==> src/rtl/wall_segment_sequencer.sv <==
// ============================================================================
// wall_segment_sequencer
// ----------------------------------------------------------------------------
// Purpose
//   Builds 64-row wall segments into a local 64x6 buffer for the wall ring
//   buffer. The ring buffer pulls a segment in one burst (hold/data_addr),
//   after which the buffer is rebuilt.
//
//   A segment is composed of patterns chosen by a 16-bit LFSR. Each pattern
//   is rotated left by 0..5 bits. Runs of empty gap rows separate the
//   patterns, and the gap length depends on difficulty.
//
// Parameters
//   SEED       LFSR reset value. A value of 0 is replaced by 16'hACE1.
//   START_GAP  Number of empty rows at the head of the first segment after
//              reset (0..63).
//
// Ports
//   clk         in   1  system clock
//   reset       in   1  synchronous, active-high reset
//   difficulty  in   2  gap rows between patterns = 6 - difficulty
//   hold        in   1  wall buffer is writing data this cycle
//   data_addr   in   6  row index being written by the wall buffer
//   data        out  6  row bitmask for data_addr (combinational, 0 if !ready)
//   ready       out  1  buffer holds a complete segment
//   underrun    out  1  sticky: hold seen while not ready
//
// Configuration macro
//   WALL_SEQ_MIRROR_EN  When defined, lfsr[5] of the freshly advanced LFSR
//                       mirrors the pattern (bit i -> bit 5-i) before
//                       rotation, and the rotation is taken from lfsr[8:6].
//                       When undefined, there is no mirroring and the
//                       rotation is taken from lfsr[4:2].
// ============================================================================
module wall_segment_sequencer #(
    parameter logic [15:0] SEED      = 16'hACE1,
    parameter int          START_GAP = 8
) (
    input  logic       clk,
    input  logic       reset,
    input  logic [1:0] difficulty,
    input  logic       hold,
    input  logic [5:0] data_addr,
    output logic [5:0] data,
    output logic       ready,
    output logic       underrun
);

    localparam logic [15:0] SEED_EFF    = (SEED == 16'h0000) ? 16'hACE1 : SEED;
    localparam logic [5:0]  START_GAP_L = 6'(START_GAP);
    localparam logic [5:0]  LAST_ROW    = 6'd63;

    typedef enum logic [1:0] {
        ST_GAP  = 2'd0,
        ST_PICK = 2'd1,
        ST_EMIT = 2'd2,
        ST_DONE = 2'd3
    } state_t;

    // ------------------------------------------------------------------
    // State
    // ------------------------------------------------------------------
    state_t      state_reg,    state_next;
    logic [5:0]  gap_cnt_reg,  gap_cnt_next;
    logic [5:0]  wr_row_reg,   wr_row_next;
    logic [1:0]  row_idx_reg,  row_idx_next;
    logic [1:0]  pat_reg,      pat_next;
    logic [2:0]  rot_reg,      rot_next;
    logic [15:0] lfsr_reg,     lfsr_next;
    logic        underrun_reg, underrun_next;
`ifdef WALL_SEQ_MIRROR_EN
    logic        mirror_reg,   mirror_next;
`endif

    // Segment buffer. The consumer writes the row into its own storage in
    // the same cycle it presents data_addr. For that reason this buffer is
    // read asynchronously (distributed RAM) rather than through a
    // registered block-RAM port.
    logic [5:0] seg_mem [64];

    logic       wr_en;
    logic [5:0] wr_data;

    // ------------------------------------------------------------------
    // LFSR step
    // The LFSR shifts left and feeds back into bit 0. Taps 16,14,13,11 are
    // numbered from the output end (tap k is bit 16-k), so the feedback
    // uses bits 0,2,3,5. From ACE1, the first step therefore gives 59C2.
    // ------------------------------------------------------------------
    logic        lfsr_fb;
    logic [15:0] lfsr_adv;

    assign lfsr_fb  = lfsr_reg[0] ^ lfsr_reg[2] ^ lfsr_reg[3] ^ lfsr_reg[5];
    assign lfsr_adv = {lfsr_reg[14:0], lfsr_fb};

    // Three LFSR bits select the rotation. The values 6 and 7 fold back
    // onto 0 and 1.
    logic [2:0] rot_raw;
    logic [2:0] rot_mod6;

`ifdef WALL_SEQ_MIRROR_EN
    assign rot_raw = lfsr_adv[8:6];
`else
    assign rot_raw = lfsr_adv[4:2];
`endif
    assign rot_mod6 = (rot_raw >= 3'd6) ? (rot_raw - 3'd6) : rot_raw;

    // ------------------------------------------------------------------
    // Pattern ROM (rows listed in emit order)
    // ------------------------------------------------------------------
    logic [5:0] rom_row;
    logic [1:0] pat_last_idx;

    always_comb begin
        rom_row      = 6'b000000;
        pat_last_idx = 2'd0;
        case (pat_reg)
            2'd0: begin
                rom_row      = 6'b111110;
                pat_last_idx = 2'd0;
            end
            2'd1: begin
                rom_row      = (row_idx_reg == 2'd0) ? 6'b111100 : 6'b000000;
                pat_last_idx = 2'd1;
            end
            2'd2: begin
                case (row_idx_reg)
                    2'd0:    rom_row = 6'b100100;
                    2'd1:    rom_row = 6'b010010;
                    default: rom_row = 6'b001001;
                endcase
                pat_last_idx = 2'd2;
            end
            default: begin
                rom_row      = 6'b101010;
                pat_last_idx = 2'd0;
            end
        endcase
    end

    // ------------------------------------------------------------------
    // Optional mirror, followed by all six rotations of the selected row.
    // ------------------------------------------------------------------
    logic [5:0] row_rev;
    logic [5:0] row_src;
    logic [11:0] row_dbl;
    logic [5:0] rot_opts [6];
    logic [5:0] emit_row;

    genvar gi;
    generate
        for (gi = 0; gi < 6; gi++) begin : g_rev
            assign row_rev[gi] = rom_row[5-gi];
        end
    endgenerate

`ifdef WALL_SEQ_MIRROR_EN
    assign row_src = mirror_reg ? row_rev : rom_row;
`else
    // Without the mirror option the reversed row is never selected.
    assign row_src = rom_row;
    logic unused_rev;
    assign unused_rev = ^row_rev;
`endif

    // rotl6(r,k) is the k-bit-shifted window of {r,r}.
    assign row_dbl = {row_src, row_src};

    generate
        for (gi = 0; gi < 6; gi++) begin : g_rot
            assign rot_opts[gi] = row_dbl[11-gi -: 6];
        end
    endgenerate

    always_comb begin
        emit_row = rot_opts[0];
        case (rot_reg)
            3'd1:    emit_row = rot_opts[1];
            3'd2:    emit_row = rot_opts[2];
            3'd3:    emit_row = rot_opts[3];
            3'd4:    emit_row = rot_opts[4];
            3'd5:    emit_row = rot_opts[5];
            default: emit_row = rot_opts[0];
        endcase
    end

    function automatic logic [5:0] gap_rows(input logic [1:0] d);
        return 6'd6 - {4'b0000, d};
    endfunction

    // ------------------------------------------------------------------
    // FSM: state register
    // ------------------------------------------------------------------
    always_ff @(posedge clk) begin
        if (reset) begin
            state_reg    <= ST_GAP;
            gap_cnt_reg  <= START_GAP_L;
            wr_row_reg   <= 6'd0;
            row_idx_reg  <= 2'd0;
            pat_reg      <= 2'd0;
            rot_reg      <= 3'd0;
            lfsr_reg     <= SEED_EFF;
            underrun_reg <= 1'b0;
`ifdef WALL_SEQ_MIRROR_EN
            mirror_reg   <= 1'b0;
`endif
        end else begin
            state_reg    <= state_next;
            gap_cnt_reg  <= gap_cnt_next;
            wr_row_reg   <= wr_row_next;
            row_idx_reg  <= row_idx_next;
            pat_reg      <= pat_next;
            rot_reg      <= rot_next;
            lfsr_reg     <= lfsr_next;
            underrun_reg <= underrun_next;
`ifdef WALL_SEQ_MIRROR_EN
            mirror_reg   <= mirror_next;
`endif
        end
    end

    // ------------------------------------------------------------------
    // FSM: next-state logic
    // ------------------------------------------------------------------
    always_comb begin
        state_next    = state_reg;
        gap_cnt_next  = gap_cnt_reg;
        wr_row_next   = wr_row_reg;
        row_idx_next  = row_idx_reg;
        pat_next      = pat_reg;
        rot_next      = rot_reg;
        lfsr_next     = lfsr_reg;
`ifdef WALL_SEQ_MIRROR_EN
        mirror_next   = mirror_reg;
`endif
        // Underrun is sticky; only reset clears it.
        underrun_next = underrun_reg | (hold & (state_reg != ST_DONE));

        case (state_reg)
            ST_GAP: begin
                if (gap_cnt_reg == 6'd0) begin
                    // A gap entered with a zero count writes nothing.
                    state_next = ST_PICK;
                end else begin
                    gap_cnt_next = gap_cnt_reg - 6'd1;
                    wr_row_next  = wr_row_reg + 6'd1;
                    if (wr_row_reg == LAST_ROW) begin
                        state_next = ST_DONE;
                    end else if (gap_cnt_reg == 6'd1) begin
                        state_next = ST_PICK;
                    end
                end
            end

            ST_PICK: begin
                lfsr_next    = lfsr_adv;
                pat_next     = lfsr_adv[1:0];
                rot_next     = rot_mod6;
`ifdef WALL_SEQ_MIRROR_EN
                mirror_next  = lfsr_adv[5];
`endif
                row_idx_next = 2'd0;
                // EMIT does not use gap_cnt, so the gap length that
                // follows this pattern is latched here. That is the point
                // at which difficulty is sampled.
                gap_cnt_next = gap_rows(difficulty);
                state_next   = ST_EMIT;
            end

            ST_EMIT: begin
                wr_row_next  = wr_row_reg + 6'd1;
                row_idx_next = row_idx_reg + 2'd1;
                // Filling the last row ends the segment even mid-pattern.
                // The remainder of that pattern is dropped.
                if (wr_row_reg == LAST_ROW) begin
                    state_next = ST_DONE;
                end else if (row_idx_reg == pat_last_idx) begin
                    state_next = ST_GAP;
                end
            end

            ST_DONE: begin
                if (hold && (data_addr == LAST_ROW)) begin
                    state_next   = ST_GAP;
                    wr_row_next  = 6'd0;
                    gap_cnt_next = gap_rows(difficulty);
                end
            end

            default: state_next = ST_GAP;
        endcase
    end

    // ------------------------------------------------------------------
    // FSM: outputs
    // ------------------------------------------------------------------
    always_comb begin
        wr_en   = 1'b0;
        wr_data = 6'b000000;
        ready   = 1'b0;
        case (state_reg)
            ST_GAP: begin
                wr_en   = (gap_cnt_reg != 6'd0);
                wr_data = 6'b000000;
            end
            ST_EMIT: begin
                wr_en   = 1'b1;
                wr_data = emit_row;
            end
            ST_DONE: ready = 1'b1;
            default: ;
        endcase
    end

    // The buffer is written only while building, and it is read only when
    // ready. Reads and writes therefore never overlap. Reset does not
    // clear the contents.
    always_ff @(posedge clk) begin
        if (wr_en) begin
            seg_mem[wr_row_reg] <= wr_data;
        end
    end

    assign data     = ready ? seg_mem[data_addr] : 6'b000000;
    assign underrun = underrun_reg;

endmodule

==> config.mk <==
export PLATFORM = asap7
export DESIGN_NAME = wall_segment_sequencer
export DESIGN_NICKNAME = d
export VERILOG_FILES = /design/src/rtl/wall_segment_sequencer.sv
export SDC_FILE = /design/constraint.sdc
export NUM_CORES = 1
export LEC_CHECK = 0
export ABC_AREA = 1
export BUFFER_PORTS_ARGS = -buffer_cell BUFx2_ASAP7_75t_R
export CAP_MARGIN = 25
export CORE_MARGIN = 3
export CORE_UTILIZATION = 40
export CORNER = BC
export DETAILED_ROUTE_END_ITERATION = 10
export GPL_TIMING_DRIVEN = 1
export SLEW_MARGIN = 20
export SYNTH_ARGS = -nofsm -noshare
export SYNTH_HDL_FRONTEND = slang
export SYNTH_SLANG_ARGS = --single-unit
export TNS_END_PERCENT = 30
==> constraint.sdc <==
# times in ps, capacitances in fF
create_clock -name clk -period 420 [get_ports clk]
set_clock_uncertainty 10 [all_clocks]
set_input_delay 42 -clock clk [delete_from_list [all_inputs] [get_ports clk]]
set_output_delay 42 -clock clk [all_outputs]
set_load 2 [all_outputs]
==> flow_summary_export.csv, run 1 <==
group,metric,value,unit
run_status,status,"complete, no violations",
place,dp_hpwl,5340,um
setup_path,reg2reg_slack,91,ps
detailed_routing,drtIter0Drc,326,
sta,hold_viol,0,
cells_and_area,areaGrowthSynthToFinish,-0.419,%
clock_tree,cts_made_buffers,22,
cells_and_area,drive_above_1_share,13.4,%
clock_tree,h-tree-depth,1,
sta,setup_viol,0,
synth,ys_seq_area_share,33.3,%
power_and_ir_drop,leakage,226,nW
synth,synth-simple-area-share,14.9,%
synth,syn-num-nets,2856,
power_and_ir_drop,power_frac_clock,26.6,%
power_and_ir_drop,powerDensity,11900,mW/mm^2
detailed_routing,vias,22800,
detailed_routing,wl,7710,um
synth,synth_top_flop_cell,"DFFHQNx1",
setup_path,path_common_cell,"AOI21x1",
synth,synth_xor_area_share,0.179,%
setup_path,crit_path_top_delay_cell,"BUFx6f",
setup_path,path_max_fanout,79,
synth,synth_compound_area_share,38.0,%
synth,synth_comb_area_leader,"compound AO/OA/AOI/OAI gates",
setup_path,cp-start-kind,"input pin",
place,placed_cells,2952,
place,dp_slack,90.3,ps
sta,worst_pin_slew,231,ps
min_path,hold_class,"in2reg",
synth,yosysTopAreaCell,"DFFHQNx1",
detailed_routing,drtPass1Iterations,3,
synth,synthAdderAreaFrac,0.0366,%
setup_path,r2r_start,"gap_cnt_reg[1]",
synth,synth_top_area_share,33.3,%
synth,synth_cells,2845,
synth,synthTopCellsByCount,"830 x OAI21x1, 413 x INVx1, 410 x DFFHQNx1",
sta,slew_headroom,27.7,%
cells_and_area,largest_reg_flops,384,
synth,async_flop_share,0,%
sta,slew_viol_final,0,
setup_path,crit_path_end,"data[2]",
die,start_util,40.4,%
setup_path,cpPeakStageDelay,34,ps
power_and_ir_drop,irDropWorstVdd,4.13,mV
clock_tree,ctsResizeCount,0,
power_and_ir_drop,switching_share,38.3,%
cells_and_area,fin_nets,2719,
setup_path,crit_arrival,322,ps
cells_and_area,seqCellArea,120,sq um
clock_tree,cts.sinks,410,
detailed_routing,viasPerCell,7.61,
sta,fmax,2670,MHz
power_and_ir_drop,comb_power_share,33.7,%
sta,final.setup.tns,0,ps
flow_run,max-cap-violations,0,
die,fp.dieW,35.9,um
clock_tree,clk_pin_slew_worst_paths,16,ps
sta,fin_crit,374,ps
synth,syn_avg_cell_area,0.126,sq um
setup_path,cp-startpoint,"data_addr[0]",
global_routing,grt_pass1_vias,20600,
power_and_ir_drop,p_seq_share,39.7,%
detailed_routing,avgRoutedWirePerCell,2.57,um
setup_path,cp-end-kind,"output pin",
die,die_y,35.9,um
synth,synth_seq_cells,410,
clock_tree,clockBufferDepth,3,
setup_path,crit_required,368,ps
sta,grt_setup_unrepaired,"no",
place,place_congestion,0.568,
global_routing,grt_usage,6.99,%
synth,synth_area_leaders,"DFFHQNx1 33%, OAI21x1 27%, AOI21x1 7.3%",
clock_tree,ctsHoldBuffers,8,
detailed_routing,drc,0,
global_routing,grt_pass1_wl,11800,um
setup_path,path_cells,"BUFx4 > BUFx6f > AOI21x1 > OAI21x1 > AOI21x1 > NOR2x1 > AOI21x1 > NOR2x1 > AOI21x1 > BUFx2",
synth,synth_cell_types,37,
die,rows,110,
synth,synthMostInstantiatedCell,"OAI21x1",
setup_path,crit_type,"in2out",
sta,min_period_over_period,89.1,%
global_routing,grt_max_degree,80,
die,dieArea,0.00129,sq mm
setup_path,rr_worst_depth,9,
synth,yosysWarnings,1,
cells_and_area,antenna_cells,0,
power_and_ir_drop,p_sw,1.62,mW
die,io_pins,19,
detailed_routing,ant_nets,0,
clock_tree,cts_setup_buffers,0,
cells_and_area,multi_input_area,190,sq um
clock_tree,clk_latency,72,ps
setup_path,rr_endpoint,"seg_mem[12][5]",
power_and_ir_drop,internal_power,2.61,mW
sta,setup_ws,45.6,ps
cells_and_area,final_cells,3000,
global_routing,grt_remaining_overflow,0,
cells_and_area,final.fill_count,4193,
clock_tree,cts_tree,"built",
place,io_buffers,18,
clock_tree,cts_root_buf,"BUFx8",
synth,netlist_area,359,sq um
die,core_area,889,sq um
## worst min path at each step
stage | endpoint | slack, ps | cells after the start | startpoint
2_1_floorplan | lfsr_reg[0] | 28 | 1 | lfsr_reg[0]
3_3_place_gp | lfsr_reg[0] | 29 | 1 | lfsr_reg[0]
3_5_place_dp | lfsr_reg[0] | 29 | 1 | lfsr_reg[0]
4_1_cts | gap_cnt_reg[2] | 0.9 | 6 | difficulty[1]
5_1_grt | wr_row_reg[2] | 1 | 4 | reset
6_report | wr_row_reg[2] | 4 | 4 | reset
## power by group through the flow
stage | registers, mW | clock network (mW) | logic (mW)
after global placement | 1.73 | 0 | 1.42
after CTS | 1.69 | 1.13 | 1.43
after detailed placement | 1.74 | 0 | 1.43
after global routing | 1.68 | 1.18 | 1.49
after floorplan | 1.72 | 0 | 1.41
final | 1.68 | 1.13 | 1.43
## through the flow
step / total power [mW] / cell area, sq um / hold WS [ps] / util, %
floorplan: 3.13 / 359 / 27.7 / -
CTS: 4.25 / 357 / 0.923 / 40.2
global placement: 3.15 / 347 / 28.7 / 39.1
detailed placement: 3.17 / 347 / 29.1 / 39.1
global route: 4.35 / 357 / 1.12 / 40.2
finish: 4.24 / 357 / 4.03 / 40.2
## critical path, delay by kind of cell
family	cells	cell delay [ps]
AO/OA/AOI/OAI	5	85
AND/OR/NAND/NOR	2	33
buffers and inverters	3	82
## cell usage in the layout, fill, tap and decap left out, types with 2 or more instances in the layout
cell / netlist / layout
BUFx4: 3 / 2
INVx3: 0 / 4
NAND3x1: 16 / 16
OR2x2: 50 / 50
INVx2: 11 / 16
BUFx3: 51 / 57
BUFx4f: 54 / 4
NAND2x1: 250 / 250
NAND2x2: 44 / 44
BUFx2: 82 / 31
BUFx6f: 73 / 28
BUFx8: 0 / 3
OR4x1: 3 / 3
OA211x2: 3 / 3
NOR2x1: 120 / 120
NOR2x2: 2 / 2
OAI21x1: 830 / 830
AOI21x1: 224 / 224
NAND3x2: 6 / 6
OA21x2: 68 / 68
BUFx12: 0 / 3
XOR2x2: 3 / 3
AND2x2: 16 / 16
NOR3x1: 12 / 12
INVx1: 413 / 406
AND3x1: 21 / 21
BUFx16f: 0 / 20
DFFHQNx1: 410 / 410
AO21x1: 61 / 61
## per-layer routing
metal	up-vias	share of wire [%]	track usage (%)	wire length [um]
M1	8838	-	-	-
M2	13000	42	17.1	3220
M3	903	50	14.5	3830
M4	57	7.7	1.29	591
M5	0	0.92	0.660	71
M6	0	0	0	0
M7	-	0	0	0
## cell families after synthesis
logic type | count (synthesis)
compound gates | 1190
simple gates | 543
fa+ha+maj | 1
xor+xnor | 4
buf+inv | 697
flops | 410
## final cells by class
cell class / instances / area share [%]
Inverter: 425 / 5.30
Clock inverter: 2 / 0.0408
Clock buffer: 38 / 2.53
Sequential cell: 410 / 33.5
Tap cell: 276 / 2.25
Multi-Input combinational cell: 1738 / 53.3
Timing Repair Buffer: 111 / 3.09
Note: power is estimated with default switching activity, not from simulation.
==> run 2, diff against run 1 <==
Settings changed: CORE_UTILIZATION 40 to 69, PLACE_DENSITY set to 0.88.
==> flow_summary_export.csv, run 2 (synthesis results as in run 1) <==
group,metric,value,unit
die,start_util,70.4,%
clock_tree,cts.sinks,410,
sta,fmax,2870,MHz
die,die_y,28.8,um
min_path,hold_class,"in2reg",
power_and_ir_drop,powerDensity,11900,mW/mm^2
sta,hold_viol,0,
power_and_ir_drop,irDropWorstVdd,6.87,mV
setup_path,crit_required,368,ps
global_routing,grt_pass1_vias,21300,
sta,slew_viol_final,0,
global_routing,grt_max_degree,64,
power_and_ir_drop,comb_power_share,33.1,%
cells_and_area,final_cell_mix,"830 x OAI21x1, 410 x DFFHQNx1, 406 x INVx1",
clock_tree,h-tree-depth,1,
power_and_ir_drop,power_frac_clock,27.0,%
cells_and_area,final_common_cell,"OAI21x1",
sta,grt_setup_unrepaired,"no",
power_and_ir_drop,leakage,227,nW
clock_tree,cts_root_buf,"BUFx8",
run_status,status,"complete, no violations",
clock_tree,clk_pin_slew_worst_paths,15,ps
cells_and_area,largest_reg_flops,384,
sta,min_period_over_period,83.0,%
sta,slew_headroom,30.3,%
cells_and_area,drive_above_1_share,13.5,%
sta,worst_pin_slew,223,ps
clock_tree,cts_made_buffers,22,
power_and_ir_drop,internal_power,2.61,mW
detailed_routing,wl_m3,3720,um
detailed_routing,drtPass1Iterations,4,
sta,final.setup.tns,0,ps
clock_tree,clockBufferDepth,3,
clock_tree,clk_latency,74,ps
detailed_routing,vias,23100,
die,fp.dieW,28.8,um
setup_path,cp-end-kind,"output pin",
cells_and_area,fin_nets,2722,
cells_and_area,final.fill_count,2327,
setup_path,crit_arrival,297,ps
sta,setup_viol,0,
setup_path,cp-start-kind,"input pin",
detailed_routing,viasPerCell,8.00,
power_and_ir_drop,p_sw,1.61,mW
global_routing,grt_usage,10.1,%
detailed_routing,wl,7040,um
place,io_buffers,18,
detailed_routing,avgRoutedWirePerCell,2.43,um
place,dp_hpwl,4940,um
die,dieArea,829,sq um
detailed_routing,ant_nets,0,
flow_run,max-cap-violations,0,
setup_path,crit_type,"in2out",
die,core_area,509,sq um
die,io_pins,19,
global_routing,grt_remaining_overflow,0,
die,rows,83,
clock_tree,cts_tree,"built",
place,place_congestion,0.595,
clock_tree,ctsResizeCount,0,
power_and_ir_drop,switching_share,38.1,%
detailed_routing,wl_m4,896,um
power_and_ir_drop,p_seq_share,39.9,%
detailed_routing,wirelength_m2,2320,um
detailed_routing,drc,0,
setup_path,path_max_fanout,37,
sta,fin_crit,349,ps
global_routing,grt_pass1_wl,11100,um
cells_and_area,final_util,69.6,%
detailed_routing,drtIter0Drc,439,
cells_and_area,antenna_cells,0,
cells_and_area,areaGrowthSynthToFinish,-1.09,%
run 2: layout make-up:
cell class | instances | area, sq um | share of cell area (%)
timing repair buffer | 114 | 11.4 | 3.23
clock inverter | 3 | 0.496 | 0.140
sequential | 410 | 120 | 33.7
tap | 166 | 4.84 | 1.36
clock buffer | 36 | 9.07 | 2.56
multi-input combinational | 1738 | 190 | 53.7
inverter | 425 | 18.9 | 5.34
run 2: worst max-delay path, cell delays in order:
cell and delay, ps:
BUFx4 28, INVx3 36, BUFx6f 37, NOR2x1 15, OAI21x1 10, AOI21x1 14
NOR3x1 19, AOI21x1 13, NAND2x1 10, AOI21x1 12, BUFx2 20
run 2: power groups by stage:
| stage | combinational [mW] | clock (mW) | sequential, mW |
|---|---|---|---|
| after floorplan | 1.41 | 0 | 1.72 |
| after global placement | 1.35 | 0 | 1.73 |
| after detailed placement | 1.38 | 0 | 1.74 |
| after CTS | 1.38 | 1.13 | 1.69 |
| after global routing | 1.44 | 1.17 | 1.69 |
| final | 1.40 | 1.14 | 1.68 |
run 2: layer usage:
| layer | GRT usage [%] | up-vias | part of all wire, % |
|---|---|---|---|
| M1 | - | 8841 | - |
| M4 | 2.38 | 72 | 13 |
| M5 | 1.15 | 0 | 1.4 |
| M7 | 0 | - | 0 |
| M2 | 22.6 | 12800 | 33 |
| M3 | 22.3 | 1403 | 53 |
| M6 | 0 | 0 | 0 |
run 2: final timing paths:
path | depth (start not counted) | slack, ps | from | endpoint
max | 11 | 71 | data_addr[0] | data[0]
min | 6 | 7 | difficulty[0] | gap_cnt_reg[2]
max reg2reg | 10 | 110 | gap_cnt_reg[0] | seg_mem[5][5]
min reg2reg | 1 | 30 | lfsr_reg[0] | lfsr_reg[0]
run 2: timing repair:
item                                   CTS  global route
hold buffers                            11             0
setup buffers                            0             0
endpoints found under the hold margin   10             0
run 2: through the flow:
step	instance area (sq um)	total power, mW	instances	worst slack [ps]	hold WS (ps)
floorplan	359	3.13	2845	176	27.7
global placement	344	3.09	2841	85.3	28.8
detailed placement	344	3.11	2842	83.7	29.5
CTS	355	4.20	2892	82.6	1.18
global route	355	4.29	2892	67.9	5.35
finish	355	4.21	2892	71.3	6.96
==> run 3, diff against run 2 <==
Settings changed: CORE_UTILIZATION 69 to 58, PLACE_DENSITY 0.88 to 0.79.
Clock period 420 ps to 310 ps, I/O delays scaled along.
==> flow_summary_export.csv, run 3 (synthesis results as in run 1) <==
group,metric,value,unit
clock_tree,h-tree-depth,1,
power_and_ir_drop,p_seq_share,38.8,%
sta,hold_viol,0,
sta,final.setup.tns,0,ps
min_path,hold_class,"in2reg",
cells_and_area,areaGrowthSynthToFinish,0.744,%
clock_tree,cts_tree,"built",
global_routing,grt_usage,8.77,%
global_routing,grt_max_degree,46,
detailed_routing,drtIter0Drc,404,
clock_tree,clk_pin_slew_worst_paths,13,ps
place,dp_slack,28.2,ps
clock_tree,clk_latency,72,ps
cells_and_area,fin_nets,2785,
clock_tree,cts_setup_buffers,0,
place,dp_hpwl,5200,um
detailed_routing,drtPass1Iterations,5,
cells_and_area,final_area,361,sq um
sta,setup_ws,14.6,ps
sta,slew_headroom,61.3,%
die,die_y,30.9,um
power_and_ir_drop,switching_share,37.6,%
cells_and_area,final_cell_mix,"830 x OAI21x1, 410 x DFFHQNx1, 406 x INVx1",
sta,fmax,3390,MHz
power_and_ir_drop,powerDensity,16200,mW/mm^2
power_and_ir_drop,internal_power,3.65,mW
clock_tree,cts_root_buf,"BUFx8",
global_routing,grt_pass1_wl,11100,um
setup_path,path_common_cell,"NAND2x2",
power_and_ir_drop,leakage,236,nW
sta,fin_crit,295,ps
power_and_ir_drop,power_frac_clock,26.4,%
power_and_ir_drop,p_sw,2.20,mW
die,start_util,58.8,%
setup_path,crit_arrival,339,ps
cells_and_area,largest_reg_flops,384,
place,place_congestion,0.594,
clock_tree,cts.sinks,410,
cells_and_area,seqCellArea,120,sq um
die,rows,91,
setup_path,cp-end-kind,"flop",
sta,worst_pin_slew,124,ps
cells_and_area,final.fill_count,2922,
place,io_buffers,18,
clock_tree,clockBufferDepth,3,
place,placed_cells,2917,
global_routing,grt_pass1_vias,21200,
die,io_pins,19,
run_status,status,"complete, no violations",
setup_path,path_max_fanout,12,
detailed_routing,avgRoutedWirePerCell,2.38,um
detailed_routing,wl,7070,um
global_routing,grt_remaining_overflow,0,
cells_and_area,antenna_cells,0,
clock_tree,ctsResizeCount,0,
place,placed_area,351,sq um
sta,min_period_over_period,95.3,%
power_and_ir_drop,irDropWorstVdd,7.53,mV
cells_and_area,multi_input_area,190,sq um
setup_path,cp-start-kind,"flop",
cells_and_area,final_common_cell,"OAI21x1",
clock_tree,cts_made_buffers,22,
detailed_routing,viasPerCell,7.84,
clock_tree,ctsHoldBuffers,15,
setup_path,crit_type,"reg2reg",
die,dieArea,953,sq um
sta,grt_setup_unrepaired,"no",
setup_path,crit_required,354,ps
power_and_ir_drop,comb_power_share,34.7,%
cells_and_area,drive_above_1_share,15.5,%
detailed_routing,ant_nets,0,
cells_and_area,final_cells,2971,
die,fp.dieW,30.9,um
die,core_area,610,sq um
flow_run,max-cap-violations,0,
sta,slew_viol_final,0,
setup_path,cpPeakStageDelay,50,ps
detailed_routing,vias,23300,
detailed_routing,drc,0,
setup_path,path_cells,"NAND2x2 > NOR2x2 > AND3x2 > AOI21x1 > BUFx6f > NAND2x2 > INVx5 > NAND2x2 > OAI21x1",
setup_path,crit_path_top_delay_cell,"DFFHQNx1",
sta,setup_viol,0,
run 3: changes by cell type in the layout (fill, tap and decap cells not counted), sizes merged:
cell	previous run	this run
BUF	150	215
CKINVDC	1	0
INV	427	426
run 3: power groups by stage:
stage / Combinational, mW / Sequential (mW) / Clock (mW)
2_1_floorplan: 1.91 / 2.33 / 0
3_3_place_gp: 1.99 / 2.34 / 0
3_5_place_dp: 2.01 / 2.35 / 0
4_1_cts: 2.02 / 2.28 / 1.55
5_1_grt: 2.10 / 2.28 / 1.60
6_report: 2.03 / 2.27 / 1.55
run 3: worst max-delay path: cells and delay by family (launching register included):
kind	cells	cell delay [ps]
buf+inv	2	56
simple gates	5	101
compound gates	2	45
flops	1	50
run 3: cell type report:
class | instances | area share [%]
clock inverters | 1 | 0.0202
well taps | 182 | 1.47
clock buffers | 38 | 2.59
flip-flops and latches | 410 | 33.1
inverters | 425 | 5.24
repair buffers | 177 | 4.89
multi-input cells | 1738 | 52.7
run 3: layer usage:
layer	vias up	routed length, um	track usage [%]
M1	8967	-	-
M2	13000	2570	20.3
M3	1273	3640	18.8
M4	89	734	1.58
M5	0	135	1.30
M6	0	0	0
M7	-	0	0
run 3: metrics by stage:
step / util [%] / hold WS, ps / total power, mW
floorplan: - / 27.7 / 4.24
global placement: 57.5 / 28.8 / 4.33
detailed placement: 57.5 / 29.8 / 4.35
CTS: 59.2 / 0.182 / 5.85
global route: 59.2 / 1.99 / 5.98
finish: 59.2 / 6.33 / 5.85
run 3: path summary, 6_finish.rpt:
kind / startpoint / to / slack, ps / cells after the start
max: gap_cnt_reg[0] / seg_mem[15][4] / 15 / 9
min: difficulty[1] / gap_cnt_reg[2] / 6 / 7
max reg2reg: gap_cnt_reg[0] / seg_mem[15][4] / 15 / 9
min reg2reg: lfsr_reg[0] / lfsr_reg[0] / 30 / 1
